## src/rtl/binary_to_bcd.sv

```systemverilog
// Iterative double-dabble converter: one binary bit per clock into four held BCD
// digits, saturating at 9999 with an overflow flag.

module bcd_add3 (
  input  logic [3:0] nib,
  output logic [3:0] adj
);
  assign adj = (nib >= 4'd5) ? nib + 4'd3 : nib;
endmodule

module binary_to_bcd #(
  parameter int BIN_WIDTH = 14
) (
  input  logic                 clk,
  input  logic                 rst,
  input  logic [BIN_WIDTH-1:0] value,
  input  logic                 start,
  output logic                 busy,
  output logic                 done,
  output logic                 overflow,
  output logic [3:0]           digit0,
  output logic [3:0]           digit1,
  output logic [3:0]           digit2,
  output logic [3:0]           digit3
);
  localparam int CW = $clog2(BIN_WIDTH + 1);

  typedef enum logic {IDLE, SHIFT} state_t;

  state_t               state;
  logic [BIN_WIDTH-1:0] bin_sr;
  logic [3:0][3:0]      bcd_sr;
  logic [3:0][3:0]      bcd_adj;
  logic [15:0]          adj_flat;
  logic [3:0][3:0]      bcd_next;
  logic [CW-1:0]        cnt;
  logic                 ovf;
  logic [31:0]          value_ext;

  for (genvar i = 0; i < 4; i++) begin : g_nib
    bcd_add3 u_add3 (.nib(bcd_sr[i]), .adj(bcd_adj[i]));
  end

  assign adj_flat  = bcd_adj;
  assign bcd_next  = {adj_flat[14:0], bin_sr[BIN_WIDTH-1]};
  assign value_ext = 32'(value);

  always_ff @(posedge clk or posedge rst) begin
    if (rst) begin
      state    <= IDLE;
      bin_sr   <= '0;
      bcd_sr   <= '0;
      cnt      <= '0;
      ovf      <= 1'b0;
      busy     <= 1'b0;
      done     <= 1'b0;
      overflow <= 1'b0;
      digit0   <= '0;
      digit1   <= '0;
      digit2   <= '0;
      digit3   <= '0;
    end else begin
      done <= 1'b0;
      case (state)
        IDLE: begin
          if (start) begin
            bin_sr <= value;
            bcd_sr <= '0;
            cnt    <= CW'(BIN_WIDTH);
            ovf    <= (value_ext > 32'd9999);
            busy   <= 1'b1;
            state  <= SHIFT;
          end
        end
        SHIFT: begin
          bin_sr <= bin_sr << 1;
          bcd_sr <= bcd_next;
          cnt    <= cnt - CW'(1);
          // Final shift: publish straight from the combinational result.
          if (cnt == CW'(1)) begin
            state    <= IDLE;
            busy     <= 1'b0;
            done     <= 1'b1;
            overflow <= ovf;
            digit0   <= ovf ? 4'd9 : bcd_next[0];
            digit1   <= ovf ? 4'd9 : bcd_next[1];
            digit2   <= ovf ? 4'd9 : bcd_next[2];
            digit3   <= ovf ? 4'd9 : bcd_next[3];
          end
        end
        default: state <= IDLE;
      endcase
    end
  end
endmodule

```

## config.mk

```make
export PLATFORM = ihp-sg13g2
export DESIGN_NAME = binary_to_bcd
export DESIGN_NICKNAME = d
export VERILOG_FILES = /design/src/rtl/binary_to_bcd.sv
export SDC_FILE = /design/constraint.sdc
export NUM_CORES = 1
export LEC_CHECK = 0
export BUFFER_PORTS_ARGS = -buffer_cell sg13g2_buf_4
export CAP_MARGIN = 20
export CORE_UTILIZATION = 44
export CTS_CLUSTER_DIAMETER = 50
export DETAILED_ROUTE_END_ITERATION = 10
export GPL_ROUTABILITY_DRIVEN = 0
export MAX_ROUTING_LAYER = Metal4
export PLACE_DENSITY = 0.67
export SETUP_SLACK_MARGIN = 0.05
export SLEW_MARGIN = 10
export SYNTH_ARGS = -nofsm -noshare
export SYNTH_HDL_FRONTEND = slang
export SYNTH_SLANG_ARGS = --single-unit
```

## constraint.sdc

```tcl
create_clock -name clk -period 1.68 [get_ports clk]
set_input_delay 0.42 -clock clk [delete_from_list [all_inputs] [get_ports clk]]
set_output_delay 0.42 -clock clk [all_outputs]
set_load 0.005 [all_outputs]
```

## ihp-sg13g2_excerpts/config.mk

```make
# From ihp-sg13g2/config.mk (excerpt)
# A value set with ?= is a default, which the design's own settings replace.
export DONT_USE_CELLS += \
sg13g2_lgcp_1 \
sg13g2_sighold \
sg13g2_slgcp_1 \
sg13g2_dfrbp_2
export CORE_MARGIN ?= 17.5
export PLACE_DENSITY ?= 0.65
export MIN_ROUTING_LAYER    ?= Metal2
export MAX_ROUTING_LAYER    ?= Metal5
```

## ihp-sg13g2_excerpts/tech.lef

```lef
# From ihp-sg13g2/lef/sg13g2_tech.lef (excerpt)
LAYER Metal2
  TYPE ROUTING ;
  DIRECTION VERTICAL ;
  PITCH 0.48 ;
  WIDTH 0.20 ;
END Metal2
LAYER Metal3
  TYPE ROUTING ;
  DIRECTION HORIZONTAL ;
  PITCH 0.42 ;
  WIDTH 0.20 ;
END Metal3
LAYER Metal4
  TYPE ROUTING ;
  DIRECTION VERTICAL ;
  PITCH 0.48 ;
  WIDTH 0.20 ;
END Metal4
LAYER Metal5
  TYPE ROUTING ;
  DIRECTION HORIZONTAL ;
  PITCH 0.42 ;
  WIDTH 0.20 ;
END Metal5
# From ihp-sg13g2/lef/sg13g2_stdcell.lef (excerpt)
SITE CoreSite
  CLASS CORE ;
  SIZE 0.48 BY 3.78 ;
END CoreSite
```

## ihp-sg13g2_excerpts/setRC.tcl

```tcl
# From ihp-sg13g2/setRC.tcl (excerpt)
# kohm/um and pF/um, for estimates until the routed wires are extracted.
set_layer_rc -layer Metal2 -resistance 2.53519E-03 -capacitance 1.69121E-04
set_layer_rc -layer Metal3 -resistance 1.54329E-03 -capacitance 1.82832E-04
set_layer_rc -layer Metal4 -resistance 6.31424E-04 -capacitance 1.66454E-04
set_layer_rc -layer Metal5 -resistance 6.84051E-04 -capacitance 8.57431E-05
set_wire_rc -signal -resistance 2.07259E-03 -capacitance 1.73072E-04
set_wire_rc -clock -resistance 2.48603E-03 -capacitance 1.44812E-04
```

## ihp-sg13g2_excerpts/cells.lib

```liberty
/* Excerpt of the cell library that the flow read, with its values unchanged. Cells: for some kinds
   of gate, the type with the most instances after synthesis of run 1. Some cells of the worst setup
   path after layout of run 1 are included. Delay tables are given for some arcs of that path, cut
   to the rows and columns near its slews and loads. Where several tables fit an arc's edges, the
   slowest sets its delay; tables that set no delay on this path are left out. Other cells,
   attributes and tables are omitted. */
/* ihp-sg13g2/lib/sg13g2_stdcell_typ_1p20V_25C.lib */
library (sg13g2_stdcell_typ_1p20V_25C) {
  delay_model : table_lookup;
  capacitive_load_unit (1,pf);
  leakage_power_unit : "1pW";
  time_unit : "1ns";
  voltage_unit : "1V";
  nom_temperature : 25;
  nom_voltage : 1.2;
  operating_conditions (sg13g2_stdcell_typ_1p20V_25C) {
    process : 1;
    temperature : 25;
    voltage : 1.2;
  }
  lu_table_template (TIMING_DELAY_7x7ds1) {
    variable_1 : input_net_transition;
    variable_2 : total_output_net_capacitance;
  }
  cell (sg13g2_a21oi_1) {
    area : 9.072;
    cell_leakage_power : 114.477;
    pin (Y) {
      direction : "output";
      function : "!((A1*A2)+B1)";
    }
    pin (A1) {
      direction : "input";
      capacitance : 0.00301392;
    }
    pin (A2) {
      direction : "input";
      capacitance : 0.00304949;
    }
    pin (B1) {
      direction : "input";
      capacitance : 0.00287829;
    }
  }
  cell (sg13g2_buf_1) {
    area : 7.2576;
    pin (X) {
      direction : "output";
      function : "A";
      timing () {
        related_pin : "A";
        timing_sense : positive_unate;
        timing_type : combinational;
        cell_rise (TIMING_DELAY_7x7ds1) {
          index_1 ("0.0186, 0.0966, 0.174");
          index_2 ("0.039, 0.0648, 0.108");
          values ( \
            "0.158891, 0.230819, 0.350969", \
            "0.192875, 0.26469, 0.385024", \
            "0.214343, 0.286279, 0.406452" \
          );
        }
      }
    }
    pin (A) {
      direction : "input";
      capacitance : 0.00226339;
    }
  }
  cell (sg13g2_dfrbpq_1) {
    area : 48.9888;
    cell_leakage_power : 510.516;
    pin (Q) {
      direction : "output";
      function : "IQ";
      timing () {
        related_pin : "CLK";
        timing_sense : non_unate;
        timing_type : rising_edge;
        cell_rise (TIMING_DELAY_7x7ds1) {
          index_1 ("0.0186, 0.0966, 0.174");
          index_2 ("0.0234, 0.039");
          values ( \
            "0.221556, 0.264872", \
            "0.259702, 0.303134", \
            "0.28525, 0.328671" \
          );
        }
      }
    }
    pin (CLK) {
      direction : "input";
      capacitance : 0.00276968;
    }
    pin (D) {
      direction : "input";
      capacitance : 0.00141962;
    }
    pin (RESET_B) {
      direction : "input";
      capacitance : 0.00508666;
    }
    ff (IQ,IQN) {
      clear : "RESET_B'";
      clocked_on : "CLK";
      next_state : "D";
    }
  }
  cell (sg13g2_inv_8) {
    area : 18.144;
    pin (Y) {
      direction : "output";
      function : "!(A)";
      timing () {
        related_pin : "A";
        timing_sense : negative_unate;
        timing_type : combinational;
        cell_rise (TIMING_DELAY_7x7ds1) {
          index_1 ("0.174, 0.3294, 0.6408");
          index_2 ("0.001, 0.1872, 0.312");
          values ( \
            "0.0366033, 0.160663, 0.211124", \
            "0.0441293, 0.212411, 0.276005", \
            "0.0523154, 0.28743, 0.373348" \
          );
        }
      }
    }
    pin (A) {
      direction : "input";
      capacitance : 0.0224507;
    }
  }
  cell (sg13g2_mux2_1) {
    area : 18.144;
    pin (X) {
      direction : "output";
      function : "(!S*A0)+(S*A1)";
      timing () {
        related_pin : "S";
        timing_sense : negative_unate;
        timing_type : combinational;
        when : "(A0 * !A1)";
        cell_fall (TIMING_DELAY_7x7ds1) {
          index_1 ("0.174, 0.3294");
          index_2 ("0.001, 0.0234");
          values ( \
            "0.193266, 0.259153", \
            "0.223782, 0.289763" \
          );
        }
      }
    }
    pin (A0) {
      direction : "input";
      capacitance : 0.00278055;
    }
    pin (A1) {
      direction : "input";
      capacitance : 0.00288461;
    }
    pin (S) {
      direction : "input";
      capacitance : 0.00505031;
    }
  }
  cell (sg13g2_nand2_1) {
    area : 7.2576;
    cell_leakage_power : 81.2456;
    pin (Y) {
      direction : "output";
      function : "!(A*B)";
    }
    pin (A) {
      direction : "input";
      capacitance : 0.00288593;
    }
    pin (B) {
      direction : "input";
      capacitance : 0.00297812;
    }
  }
  cell (sg13g2_nand2_2) {
    area : 10.8864;
    pin (Y) {
      direction : "output";
      function : "!(A*B)";
      timing () {
        related_pin : "A";
        timing_sense : negative_unate;
        timing_type : combinational;
        cell_fall (TIMING_DELAY_7x7ds1) {
          index_1 ("0.0966, 0.174");
          index_2 ("0.001, 0.0468");
          values ( \
            "0.0486642, 0.169885", \
            "0.0604594, 0.205843" \
          );
        }
      }
    }
    pin (A) {
      direction : "input";
      capacitance : 0.00559162;
    }
    pin (B) {
      direction : "input";
      capacitance : 0.00571313;
    }
  }
  cell (sg13g2_o21ai_1) {
    area : 9.072;
    cell_leakage_power : 126.64;
    pin (Y) {
      direction : "output";
      function : "!((A1+A2)*B1)";
    }
    pin (A1) {
      direction : "input";
      capacitance : 0.00337155;
    }
    pin (A2) {
      direction : "input";
      capacitance : 0.0033406;
    }
    pin (B1) {
      direction : "input";
      capacitance : 0.00320963;
    }
  }
  cell (sg13g2_or4_1) {
    area : 14.5152;
    pin (X) {
      direction : "output";
      function : "(A+B+C+D)";
      timing () {
        related_pin : "D";
        timing_sense : positive_unate;
        timing_type : combinational;
        cell_fall (TIMING_DELAY_7x7ds1) {
          index_1 ("0.0186, 0.0966, 0.174");
          index_2 ("0.039, 0.0648");
          values ( \
            "0.269335, 0.331066", \
            "0.295168, 0.357419", \
            "0.319844, 0.382225" \
          );
        }
      }
    }
    pin (A) {
      direction : "input";
      capacitance : 0.00258785;
    }
    pin (B) {
      direction : "input";
      capacitance : 0.00249715;
    }
    pin (C) {
      direction : "input";
      capacitance : 0.00246439;
    }
    pin (D) {
      direction : "input";
      capacitance : 0.00238229;
    }
  }
}
```

* Cells and area after synthesis of run 1, for the excerpt's cell types
** Cells by type
- dfrbpq_1 :: count 55, area of all instances 2694.4 um^2
- o21ai_1 :: count 45, area of all instances 408.2 um^2
- a21oi_1 :: count 37, area of all instances 335.7 um^2
- nand2_1 :: count 33, area of all instances 239.5 um^2
- mux2_1 :: count 6, area of all instances 108.9 um^2
- buf_1 :: count 5, area of all instances 36.3 um^2
- inv_8 :: count 1, area of all instances 18.1 um^2
- or4_1 :: count 1, area of all instances 14.5 um^2
- nand2_2 :: count 1, area of all instances 10.9 um^2
- types not in the excerpt (18) :: count 104, area of all instances 959.6 um^2
- all cells :: count 288, area of all instances 4826.0 um^2

* Cell delays on the worst setup path of the routed design of run 1
Extracted parasitics: loads include the wires, and delays are computed at the effective capacitance, not at the whole load.
** Launch
- Kind :: reg2reg
- Launch clock arrival :: 0.2337 ns
** Arcs
- dfrbpq_1 :: pins CLK to Q, edges rise to rise, input wire delay 0.0000 ns, slew at the input 0.0532 ns, load 0.0352 pF, cell delay 0.2709 ns
- nand2_2 :: pins A to Y, edges rise to fall, input wire delay 0.0004 ns, slew at the input 0.1479 ns, load 0.0056 pF, cell delay 0.0702 ns
- or4_1 :: pins D to X, edges fall to fall, input wire delay 0.0000 ns, slew at the input 0.0502 ns, load 0.0488 pF, cell delay 0.3026 ns
- inv_8 :: pins A to Y, edges fall to rise, input wire delay 0.0013 ns, slew at the input 0.1760 ns, load 0.0208 pF, cell delay 0.0499 ns
- buf_1 :: pins A to X, edges rise to rise, input wire delay 0.0002 ns, slew at the input 0.0419 ns, load 0.0528 pF, cell delay 0.2069 ns
- mux2_1 :: pins S to X, edges rise to fall, input wire delay 0.0013 ns, slew at the input 0.2197 ns, load 0.0026 pF, cell delay 0.2070 ns
** End of the path
- Arrival time :: 1.3446 ns
- Required time :: 1.7936 ns
- Setup slack :: 0.4490 ns

==> reports/results.ini, run 1 <==
[yosys]
synthXorXnorAreaFrac = 0.0180
synth-compound-area-share = 0.178
synthTopCellsByArea = dfrbpq_1 56%, o21ai_1 8.5%, a21oi_1 7.0%, nand2_1 5.0%, nor2_1 2.9%
ys_ff_latch = 55
yosysTopAreaCell = dfrbpq_1
avgSynthCellArea_um2 = 16.8
synth_warnings = 1
synthCells = 288
synth_comb_area_leader = compound AO/OA/AOI/OAI gates
yosys.area_share.simple = 0.163
synth_nets = 305
synth_cell_types = 27
synth_mux_area_frac = 0.0226
seq_area_frac_synth = 0.558
syn-cell-area_mm2 = 0.00483
synth_top_area_frac = 0.558

[cells_and_area]
fin_nets = 365
layout-drive-gt1-share = 0.144
layout_commonest_cell = dfrbpq_1
n_fill_cell = 625
multi_input_area_mm2 = 0.00184
synthToLayoutAreaGrowth_pct = 14.6
layout_common_cells = 55 x dfrbpq_1, 45 x o21ai_1, 45 x buf_4
antenna_cells = 0
regArea_mm2 = 0.00269

[die]
core_area_mm2 = 0.0106
initial_core_util = 0.454
ios = 36
die_area_mm2 = 0.0195
tapCellCount = 0
num_rows = 27
die_h_um = 140
die_x_um = 140

[clock_network]
root_buffer = buf_4
cts_htree_levels = 3
clock_latency_ps = 230
cts_setup_buffers = 0
clockBufferDepth = 2
cts_resized = 0
cts_made_buffers = 9
ctsHoldBuffers = 0
cts_tree = built
cts.sinks = 55
cts.clk_slew.worst_paths_ps = 50

[sta]
max_freq_mhz = 812
period_minus_slack_ps = 1230
hold_viol = 0
post-route-period-util = 0.733
fin_tns_setup_ps = 0
timing.hold.ws_ps = 287
grt_setup_unrepaired = no
setup_viol = 0
skew_ps = 9.10
max-slew-margin-rel = 0.890
tightest_slew_ps = 276
drv_fanout = 0
drv_slew = 0

[drt]
wl_um = 7730
ant_nets = 0
vias = 2078
wire_per_inst_um = 22.3
drt-pass1-iter-count = 5
drt_iter0_markers = 103
drc = 0
viasPerCell = 5.99

[critical_path]
crit_path_top_delay_cell = or4_1
cp-start-kind = register
cp_cell_sequence = nand2_2 -> or4_1 -> inv_8 -> buf_1 -> mux2_1
rr_worst_depth = 5
end_kind = register
setup.worst_path.start = state
slowest_delay_ps = 300
required_ps = 1790
cp.arrival_ps = 1340
r2r_start = state
path_class = register to register
path_max_fanout = 8

[outcome]
outcome = finished clean

[grt]
overflow = 0
grt_pass1_vias = 2163
antenna_found_initial = 0
grt_pass1_wl_um = 12800
grt_max_degree = 9
grt_usage = 0.0794

[placement]
io_buffer_count = 35
dp_hpwl_um = 5980

[pwr]
p_total_mw = 4.53
power_density_mw_per_mm2 = 819
ir_drop_v = 0.00832
power.leakage_nw = 345

[worst_hold_path]
worstHoldPathCells = 2
hp-class = register to register
hold_start = digit0[1]

[run]
max-cap-violations = 0

[cells in the mapped netlist]
cell type,number
nand2_1,33
a21oi_1,37
nand2b_2,1
mux2_1,6
nor2b_1,1
buf_1,5
buf_2,7
inv_8,1
a22oi_1,7
nand3_1,15
inv_1,17
nand3b_1,1
buf_4,2
buf_16,1
inv_2,1
o21ai_1,45
and2_1,13
nand2_2,1
or4_1,1
dfrbpq_1,55
a21o_1,3
nor4_1,1
xnor2_1,5
xor2_1,1
nand2b_1,4
nor2_1,19
nor3_1,5
[cell type report]
class | count | share of cell area
Timing Repair Buffer | 64 | 0.134
Clock buffer | 9 | 0.0236
Multi-Input combinational cell | 199 | 0.333
Clock inverter | 1 | 0.000984
Inverter | 19 | 0.0213
Sequential cell | 55 | 0.487
[state kept, by name, summed over array words and instances (netlist names)]
name      cells
ovf           1
cnt           4
busy          1
done          1
digit3        4
digit1        4
state         1
digit2        4
overflow      1
digit0        4
bcd_sr       16
bin_sr       14
[final timing paths]
check                      slack (ps)        end
setup / recovery                  450  digit0[2]
hold / removal                    290  digit0[1]
setup reg to reg                  450  digit0[2]
hold reg to reg                   290  digit0[1]
max in group asynchronous         780  bcd_sr[1]
min in group asynchronous         510  bin_sr[8]
[critical path: cells and delay by family (launching register included)]
family	cells	cell delay (ps)
simple gates	2	370
buf+inv	2	260
mux	1	210
flops	1	270
[metal layers]
layer	routed length (um)	global-route usage	part of all wire	up-vias
Metal1	-	-	-	1138
Metal2	3900	0.138	0.50	915
Metal3	3710	0.0947	0.48	25
Metal4	121	0	0.016	0
Metal5	0	-	0	-
[metrics by stage]
stage                util  setup WS, ps  cells  cell area [um^2]
global route        0.520           377    347              5530
finish              0.520           449    347              5530
CTS                 0.520           453    347              5530
global placement    0.507           524    337              5390
detailed placement  0.507           475    337              5390
floorplan               -          88.5    288              4830
[power by group]
part	switching (mW)	internal [mW]	total, mW
sequential	0.302	2.54	2.84
combinational	0.612	0.626	1.24
clock	0.257	0.199	0.456
total	1.17	3.36	4.53
[logic make-up after synthesis]
family,after synthesis
buf+inv,34
xor+xnor,6
mux,6
compound gates,92
flops,55
simple gates,95
No activity file was read; power rests on OpenSTA's default activity.
==> run 2: changes to the inputs <==
--- a/config.mk
+++ b/config.mk
@@ -12,7 +12,6 @@
 export DETAILED_ROUTE_END_ITERATION = 10
 export GPL_ROUTABILITY_DRIVEN = 0
 export MAX_ROUTING_LAYER = Metal4
-export PLACE_DENSITY = 0.67
 export SETUP_SLACK_MARGIN = 0.05
 export SLEW_MARGIN = 10
 export SYNTH_ARGS = -nofsm -noshare
==> constraint.sdc (replaced) <==
create_clock -name clk -period 1.19 [get_ports clk]
set_input_delay 0.2975 -clock clk [delete_from_list [all_inputs] [get_ports clk]]
set_output_delay 0.2975 -clock clk [all_outputs]
set_load 0.005 [all_outputs]
==> run 2 against run 1 <==
Net effect: clock skew shrank 3.0 ps; first-iteration DRC count up 31%; utilization is 0.22 points higher; routed wire length down 0.98%; largest power group unchanged; clock-buffer cell count unchanged; maximum frequency is 17% higher; global-route usage about the same; largest cell class unchanged; die area unchanged; total power increased by 41%; combinational power up 42%.
==> reports/results.ini, run 2 (same netlist as run 1, synthesis figures left out) <==
[outcome]
outcome = finished clean  ; unchanged

[drt]
viasPerCell = 6.00  ; was 5.99
drt_iter0_markers = 135  ; was 103
wire_per_inst_um = 22.0  ; was 22.3 um
vias = 2087  ; was 2078
wl_um = 7650  ; was 7730 um
drt-pass1-iter-count = 4  ; was 5
ant_nets = 0  ; unchanged
drc = 0  ; unchanged

[pwr]
pwr-share-clk = 0.101  ; about the same
power_frac_comb = 0.275  ; was 0.273
seqPwrFrac = 0.624  ; was 0.626
p_sw_frac = 0.258  ; about the same
switchingPower_mw = 1.65  ; was 1.17 mW
power_density_mw_per_mm2 = 1150  ; was 819 mW/mm^2
intPower_mw = 4.75  ; was 3.36 mW
power.leakage_nw = 345  ; about the same
ir_drop_v = 0.00727  ; was 0.00832 V

[clock_network]
cts.clk_slew.worst_paths_ps = 50  ; about the same
cts_htree_levels = 3  ; unchanged
clockBufferDepth = 2  ; unchanged
ctsHoldBuffers = 0  ; unchanged
cts_setup_buffers = 0  ; unchanged
cts_tree = built  ; unchanged
cts_made_buffers = 9  ; unchanged
cts_resized = 0  ; unchanged
clock_latency_ps = 230  ; about the same
cts.sinks = 55  ; unchanged
root_buffer = buf_4  ; unchanged

[sta]
fin_tns_setup_ps = 0  ; unchanged
grt_setup_unrepaired = no  ; unchanged
drv_fanout = 0  ; unchanged
drv_slew = 0  ; unchanged
hold_viol = 0  ; unchanged
max_freq_mhz = 949  ; was 812 MHz
tightest_slew_ps = 275  ; was 276 ps
timing.hold.ws_ps = 236  ; was 287 ps
skew_ps = 6.11  ; was 9.10 ps
max-slew-margin-rel = 0.890  ; about the same
period_minus_slack_ps = 1050  ; was 1230 ps
post-route-period-util = 0.886  ; was 0.733
setup_viol = 0  ; unchanged

[grt]
antenna_found_initial = 0  ; unchanged
grt_pass1_vias = 2180  ; was 2163
grt_usage = 0.0798  ; was 0.0794
grt_pass1_wl_um = 12900  ; was 12800 um
grt_max_degree = 9  ; unchanged
overflow = 0  ; unchanged

[critical_path]
crit_top_cell = buf_1
crit_buf_inv = 2  ; unchanged
cp-start-kind = register  ; unchanged
crit_path_top_delay_cell = or4_1  ; unchanged
required_ps = 1310  ; was 1790 ps
path_class = register to register  ; unchanged
path_delay_family = simple AND/OR/NAND/NOR gates  ; unchanged
r2r_slack_ps = 140  ; was 450 ps
end_kind = register  ; unchanged
cp.arrival_ps = 1170  ; was 1340 ps
cp_cell_sequence = nand2_2 -> or4_1 -> buf_1 -> buf_1 -> nand2_1 -> o21ai_1  ; was nand2_2 -> or4_1 -> inv_8 -> buf_1 -> mux2_1
slowest_delay_ps = 260  ; was 300 ps
path_max_fanout = 8  ; unchanged

[cells_and_area]
utilization = 0.522  ; was 0.520
layout-drive-gt1-share = 0.155  ; was 0.144
layout_commonest_cell = dfrbpq_1  ; unchanged
synthToLayoutAreaGrowth_pct = 15.1  ; was 14.6%
top_regs = bcd_sr: 16 flops, bin_sr: 14 flops  ; unchanged
fin_nets = 366  ; was 365
largest_register = bcd_sr  ; unchanged
largest_reg_flops = 16  ; unchanged
antenna_cells = 0  ; unchanged
layout_common_cells = 55 x dfrbpq_1, 45 x o21ai_1, 44 x buf_4  ; was 55 x dfrbpq_1, 45 x o21ai_1, 45 x buf_4
final_cell_count_no_fill = 348  ; was 347

[worst_hold_path]
hp-class = input pin to register  ; was register to register

[placement]
io_buffer_count = 35  ; unchanged
dp_hpwl_um = 5950  ; was 5980 um
place_inst = 338  ; was 337

[die]
initial_core_util = 0.454  ; unchanged
ios = 36  ; unchanged
die_x_um = 140  ; unchanged
num_rows = 27  ; unchanged
tapCellCount = 0  ; unchanged
die_area_mm2 = 0.0195  ; unchanged
core_area_mm2 = 0.0106  ; unchanged
die_h_um = 140  ; unchanged

[run]
max-cap-violations = 0  ; unchanged

==> run 2: changes by cell type in the layout (fill, tap and decap cells not counted) <==
cell / change
inv_1: -1
buf_1: -2
buf_2: +3
buf_8: +1
inv_2: +1
buf_4: -1
==> run 2: metrics by stage <==
step           total power, mW  worst slack (ps)  instance area (um^2)
6_report                  6.40               136                  5550
3_3_place_gp              5.77               164                  5420
2_1_floorplan             5.09               211                  4830
4_1_cts                   6.46               130                  5550
3_5_place_dp              5.81               135                  5420
5_1_grt                   6.82              56.8                  5550
==> run 2: worst paths after layout <==
kind | startpoint | depth (start not counted) | endpoint
min in group asynchronous | rst | 2 | bcd_sr[1]
hold / removal | value[0] | 3 | bin_sr[0]
setup reg to reg | cnt[0] | 6 | digit1[1]
max in group asynchronous | rst | 4 | state
setup / recovery | cnt[0] | 6 | digit1[1]
hold reg to reg | digit0[1] | 2 | digit0[1]
==> run 2: per-layer routing <==
| metal | global-route usage | part of all wire | wire [um] | up-vias |
|---|---|---|---|---|
| Metal5 | - | 0 | 0 | - |
| Metal3 | 0.0976 | 0.48 | 3690 | 26 |
| Metal4 | 0 | 0.015 | 113 | 0 |
| Metal1 | - | - | - | 1141 |
| Metal2 | 0.136 | 0.50 | 3850 | 920 |
==> run 2: cell type report <==
type / instances / area [um^2]
fill: 619 / 5080
sequential: 55 / 2690
multi-input combinational: 199 / 1840
timing repair buffer: 65 / 764
clock buffer: 9 / 131
inverter: 19 / 120
clock inverter: 1 / 5.44
==> run 2: worst register-to-register path, stage delays in order, from the launching register on <==
cell and delay (ps):
dfrbpq_1 250, nand2_2 70, or4_1 260, buf_1 170, buf_1 110, nand2_1 40, o21ai_1 40
==> run 2: power by group through the flow <==
stage | Combinational (mW) | Clock [mW] | Sequential, mW
after floorplan | 1.17 | 0 | 3.92
after global placement | 1.75 | 0 | 4.02
after detailed placement | 1.78 | 0 | 4.04
after CTS | 1.78 | 0.670 | 4.00
after global routing | 2.01 | 0.737 | 4.08
final | 1.76 | 0.648 | 3.99
==> run 3: changes to the inputs <==
--- a/config.mk
+++ b/config.mk
@@ -7,11 +7,12 @@
 export LEC_CHECK = 0
 export BUFFER_PORTS_ARGS = -buffer_cell sg13g2_buf_4
 export CAP_MARGIN = 20
-export CORE_UTILIZATION = 44
+export CORE_UTILIZATION = 55
 export CTS_CLUSTER_DIAMETER = 50
 export DETAILED_ROUTE_END_ITERATION = 10
 export GPL_ROUTABILITY_DRIVEN = 0
 export MAX_ROUTING_LAYER = Metal4
+export PLACE_DENSITY = 0.79
 export SETUP_SLACK_MARGIN = 0.05
 export SLEW_MARGIN = 10
 export SYNTH_ARGS = -nofsm -noshare
==> run 3 against run 2 <==
Net effect: sequential share of layout area fell by 0.14 points; total power rose by 0.48%; cell area rose by 0.29%; die area fell by 15%; critical path depth fell by 1; clock-buffer cell count did not move; critical endpoint is now digit1[3].
==> reports/results.ini, run 3 (same netlist as run 1, synthesis figures left out) <==
[outcome]
outcome = finished clean  ; unchanged

[sta]
drv_fanout = 0  ; unchanged
drv_slew = 0  ; unchanged
post-route-period-util = 0.894  ; was 0.886
grt_setup_unrepaired = no  ; unchanged
fin_tns_setup_ps = 0  ; unchanged
period_minus_slack_ps = 1060  ; was 1050 ps
tightest_slew_ps = 273  ; was 275 ps
max_freq_mhz = 940  ; was 949 MHz
hold_viol = 0  ; unchanged
setup_viol = 0  ; unchanged
skew_ps = 3.29  ; was 6.11 ps
setup_ws_ps = 126  ; was 136 ps
max-slew-margin-rel = 0.891  ; was 0.890

[critical_path]
cp-start-kind = register  ; unchanged
path_max_fanout = 8  ; unchanged
end_kind = register  ; unchanged
crit_path_top_delay_cell = or4_1  ; unchanged
crit_top_cell = buf_1  ; unchanged
slowest_delay_ps = 270  ; was 260 ps
path_class = register to register  ; unchanged
cp.arrival_ps = 1170  ; about the same
rr_worst_depth = 5  ; was 6
required_ps = 1290  ; was 1310 ps
cp_cell_sequence = nand2_2 -> or4_1 -> buf_1 -> buf_1 -> a22oi_1  ; was nand2_2 -> or4_1 -> buf_1 -> buf_1 -> nand2_1 -> o21ai_1

[cells_and_area]
largest_reg_flops = 16  ; unchanged
top_regs = bcd_sr: 16 flops, bin_sr: 14 flops  ; unchanged
layout-drive-gt1-share = 0.160  ; was 0.155
antenna_cells = 0  ; unchanged
regArea_mm2 = 0.00269  ; unchanged
layout_common_cells = 55 x dfrbpq_1, 45 x o21ai_1, 45 x buf_4  ; was 55 x dfrbpq_1, 45 x o21ai_1, 44 x buf_4
synthToLayoutAreaGrowth_pct = 15.4  ; was 15.1%
final_cell_count_no_fill = 349  ; was 348
multi_input_area_mm2 = 0.00184  ; unchanged
post-route-cell-area_mm2 = 0.00557  ; was 0.00555 mm^2
largest_register = bcd_sr  ; unchanged
layout_commonest_cell = dfrbpq_1  ; unchanged
n_fill_cell = 405  ; was 619
fin_nets = 367  ; was 366

[clock_network]
ctsHoldBuffers = 0  ; unchanged
cts.clk_slew.worst_paths_ps = 50  ; about the same
clock_latency_ps = 230  ; about the same
cts_tree = built  ; unchanged
cts_made_buffers = 9  ; unchanged
cts_htree_levels = 3  ; unchanged
cts_setup_buffers = 0  ; unchanged
clockBufferDepth = 2  ; unchanged
cts.sinks = 55  ; unchanged
root_buffer = buf_4  ; unchanged
cts_resized = 0  ; unchanged

[placement]
pre_cts_slack_ps = 149  ; was 135 ps
place_area_mm2 = 0.00543  ; was 0.00542 mm^2
io_buffer_count = 35  ; unchanged
place_inst = 339  ; was 338
dp_hpwl_um = 6000  ; was 5950 um

[drt]
wire_per_inst_um = 21.9  ; was 22.0 um
viasPerCell = 6.09  ; was 6.00
vias = 2127  ; was 2087
wl_metal4_um = 116  ; was 113 um
drt_iter0_markers = 110  ; was 135
wl_metal3_um = 3610  ; was 3690 um
ant_nets = 0  ; unchanged
wirelength_metal2_um = 3900  ; was 3850 um
drt-pass1-iter-count = 4  ; unchanged
wl_um = 7630  ; was 7650 um
drc = 0  ; unchanged

[die]
num_rows = 24  ; was 27
ios = 36  ; unchanged
initial_core_util = 0.571  ; was 0.454
die_area_mm2 = 0.0166  ; was 0.0195 mm^2
die_h_um = 129  ; was 140 um
tapCellCount = 0  ; unchanged
core_area_mm2 = 0.00845  ; was 0.0106 mm^2
die_x_um = 129  ; was 140 um

[grt]
top_usage_layer = Metal2  ; unchanged
grt_pass1_vias = 2136  ; was 2180
overflow = 0  ; unchanged
grt_usage = 0.0948  ; was 0.0798
antenna_found_initial = 0  ; unchanged
grt_max_degree = 9  ; unchanged
metal3_usage = 0.112  ; was 0.0976
gr-usage-metal2 = 0.167  ; was 0.136
grt_pass1_wl_um = 12700  ; was 12900 um
use_metal4 = 0  ; unchanged

[pwr]
power.leakage_nw = 216  ; was 345 nW
power_density_mw_per_mm2 = 1150  ; about the same
p_total_mw = 6.43  ; was 6.40 mW
ir_drop_v = 0.00463  ; was 0.00727 V

[run]
max-cap-violations = 0  ; unchanged

[worst_hold_path]
worstHoldPathCells = 3  ; unchanged
hp-class = input pin to register  ; unchanged

## run 3: changes by cell type in the layout (fill, tap and decap cells not counted), sizes merged
cell,before,now
buf,74,75
## run 3: final cells by class
type                       count  share of cell area
clock buffer                   9              0.0235
multi-input combinational    199               0.330
inverter                      19              0.0215
sequential                    55               0.484
timing repair buffer          66               0.140
clock inverter                 1            0.000977
## run 3: report_power, final
| group | internal (mW) | switching, mW |
|---|---|---|
| Combinational | 0.897 | 0.893 |
| Sequential | 3.58 | 0.416 |
| Clock | 0.281 | 0.363 |
| Total | 4.76 | 1.67 |
## run 3: per-layer routing
layer	vias to the layer above	share of wire
Metal4	0	0.015
Metal3	24	0.47
Metal5	-	0
Metal1	1152	-
Metal2	951	0.51
## run 3: through the flow
step	util	hold slack [ps]
global route	0.659	228
global placement	0.643	274
detailed placement	0.643	279
floorplan	-	263
CTS	0.659	231
finish	0.659	240
## run 3: worst paths after layout
check / start / endpoint / slack [ps]
setup / recovery: cnt[0] / digit1[3] / 130
hold / removal: value[0] / bin_sr[0] / 240
setup reg to reg: cnt[0] / digit1[3] / 130
hold reg to reg: bin_sr[0] / bin_sr[1] / 290
max in group asynchronous: rst / bcd_sr[7] / 550
min in group asynchronous: rst / bin_sr[9] / 350
## run 3: worst max-delay path: cells and delay by family, from the launching register on
kind            cells  cell delay, ps
compound gates      1              80
buf+inv             2             270
flops               1             250
simple gates        2             340
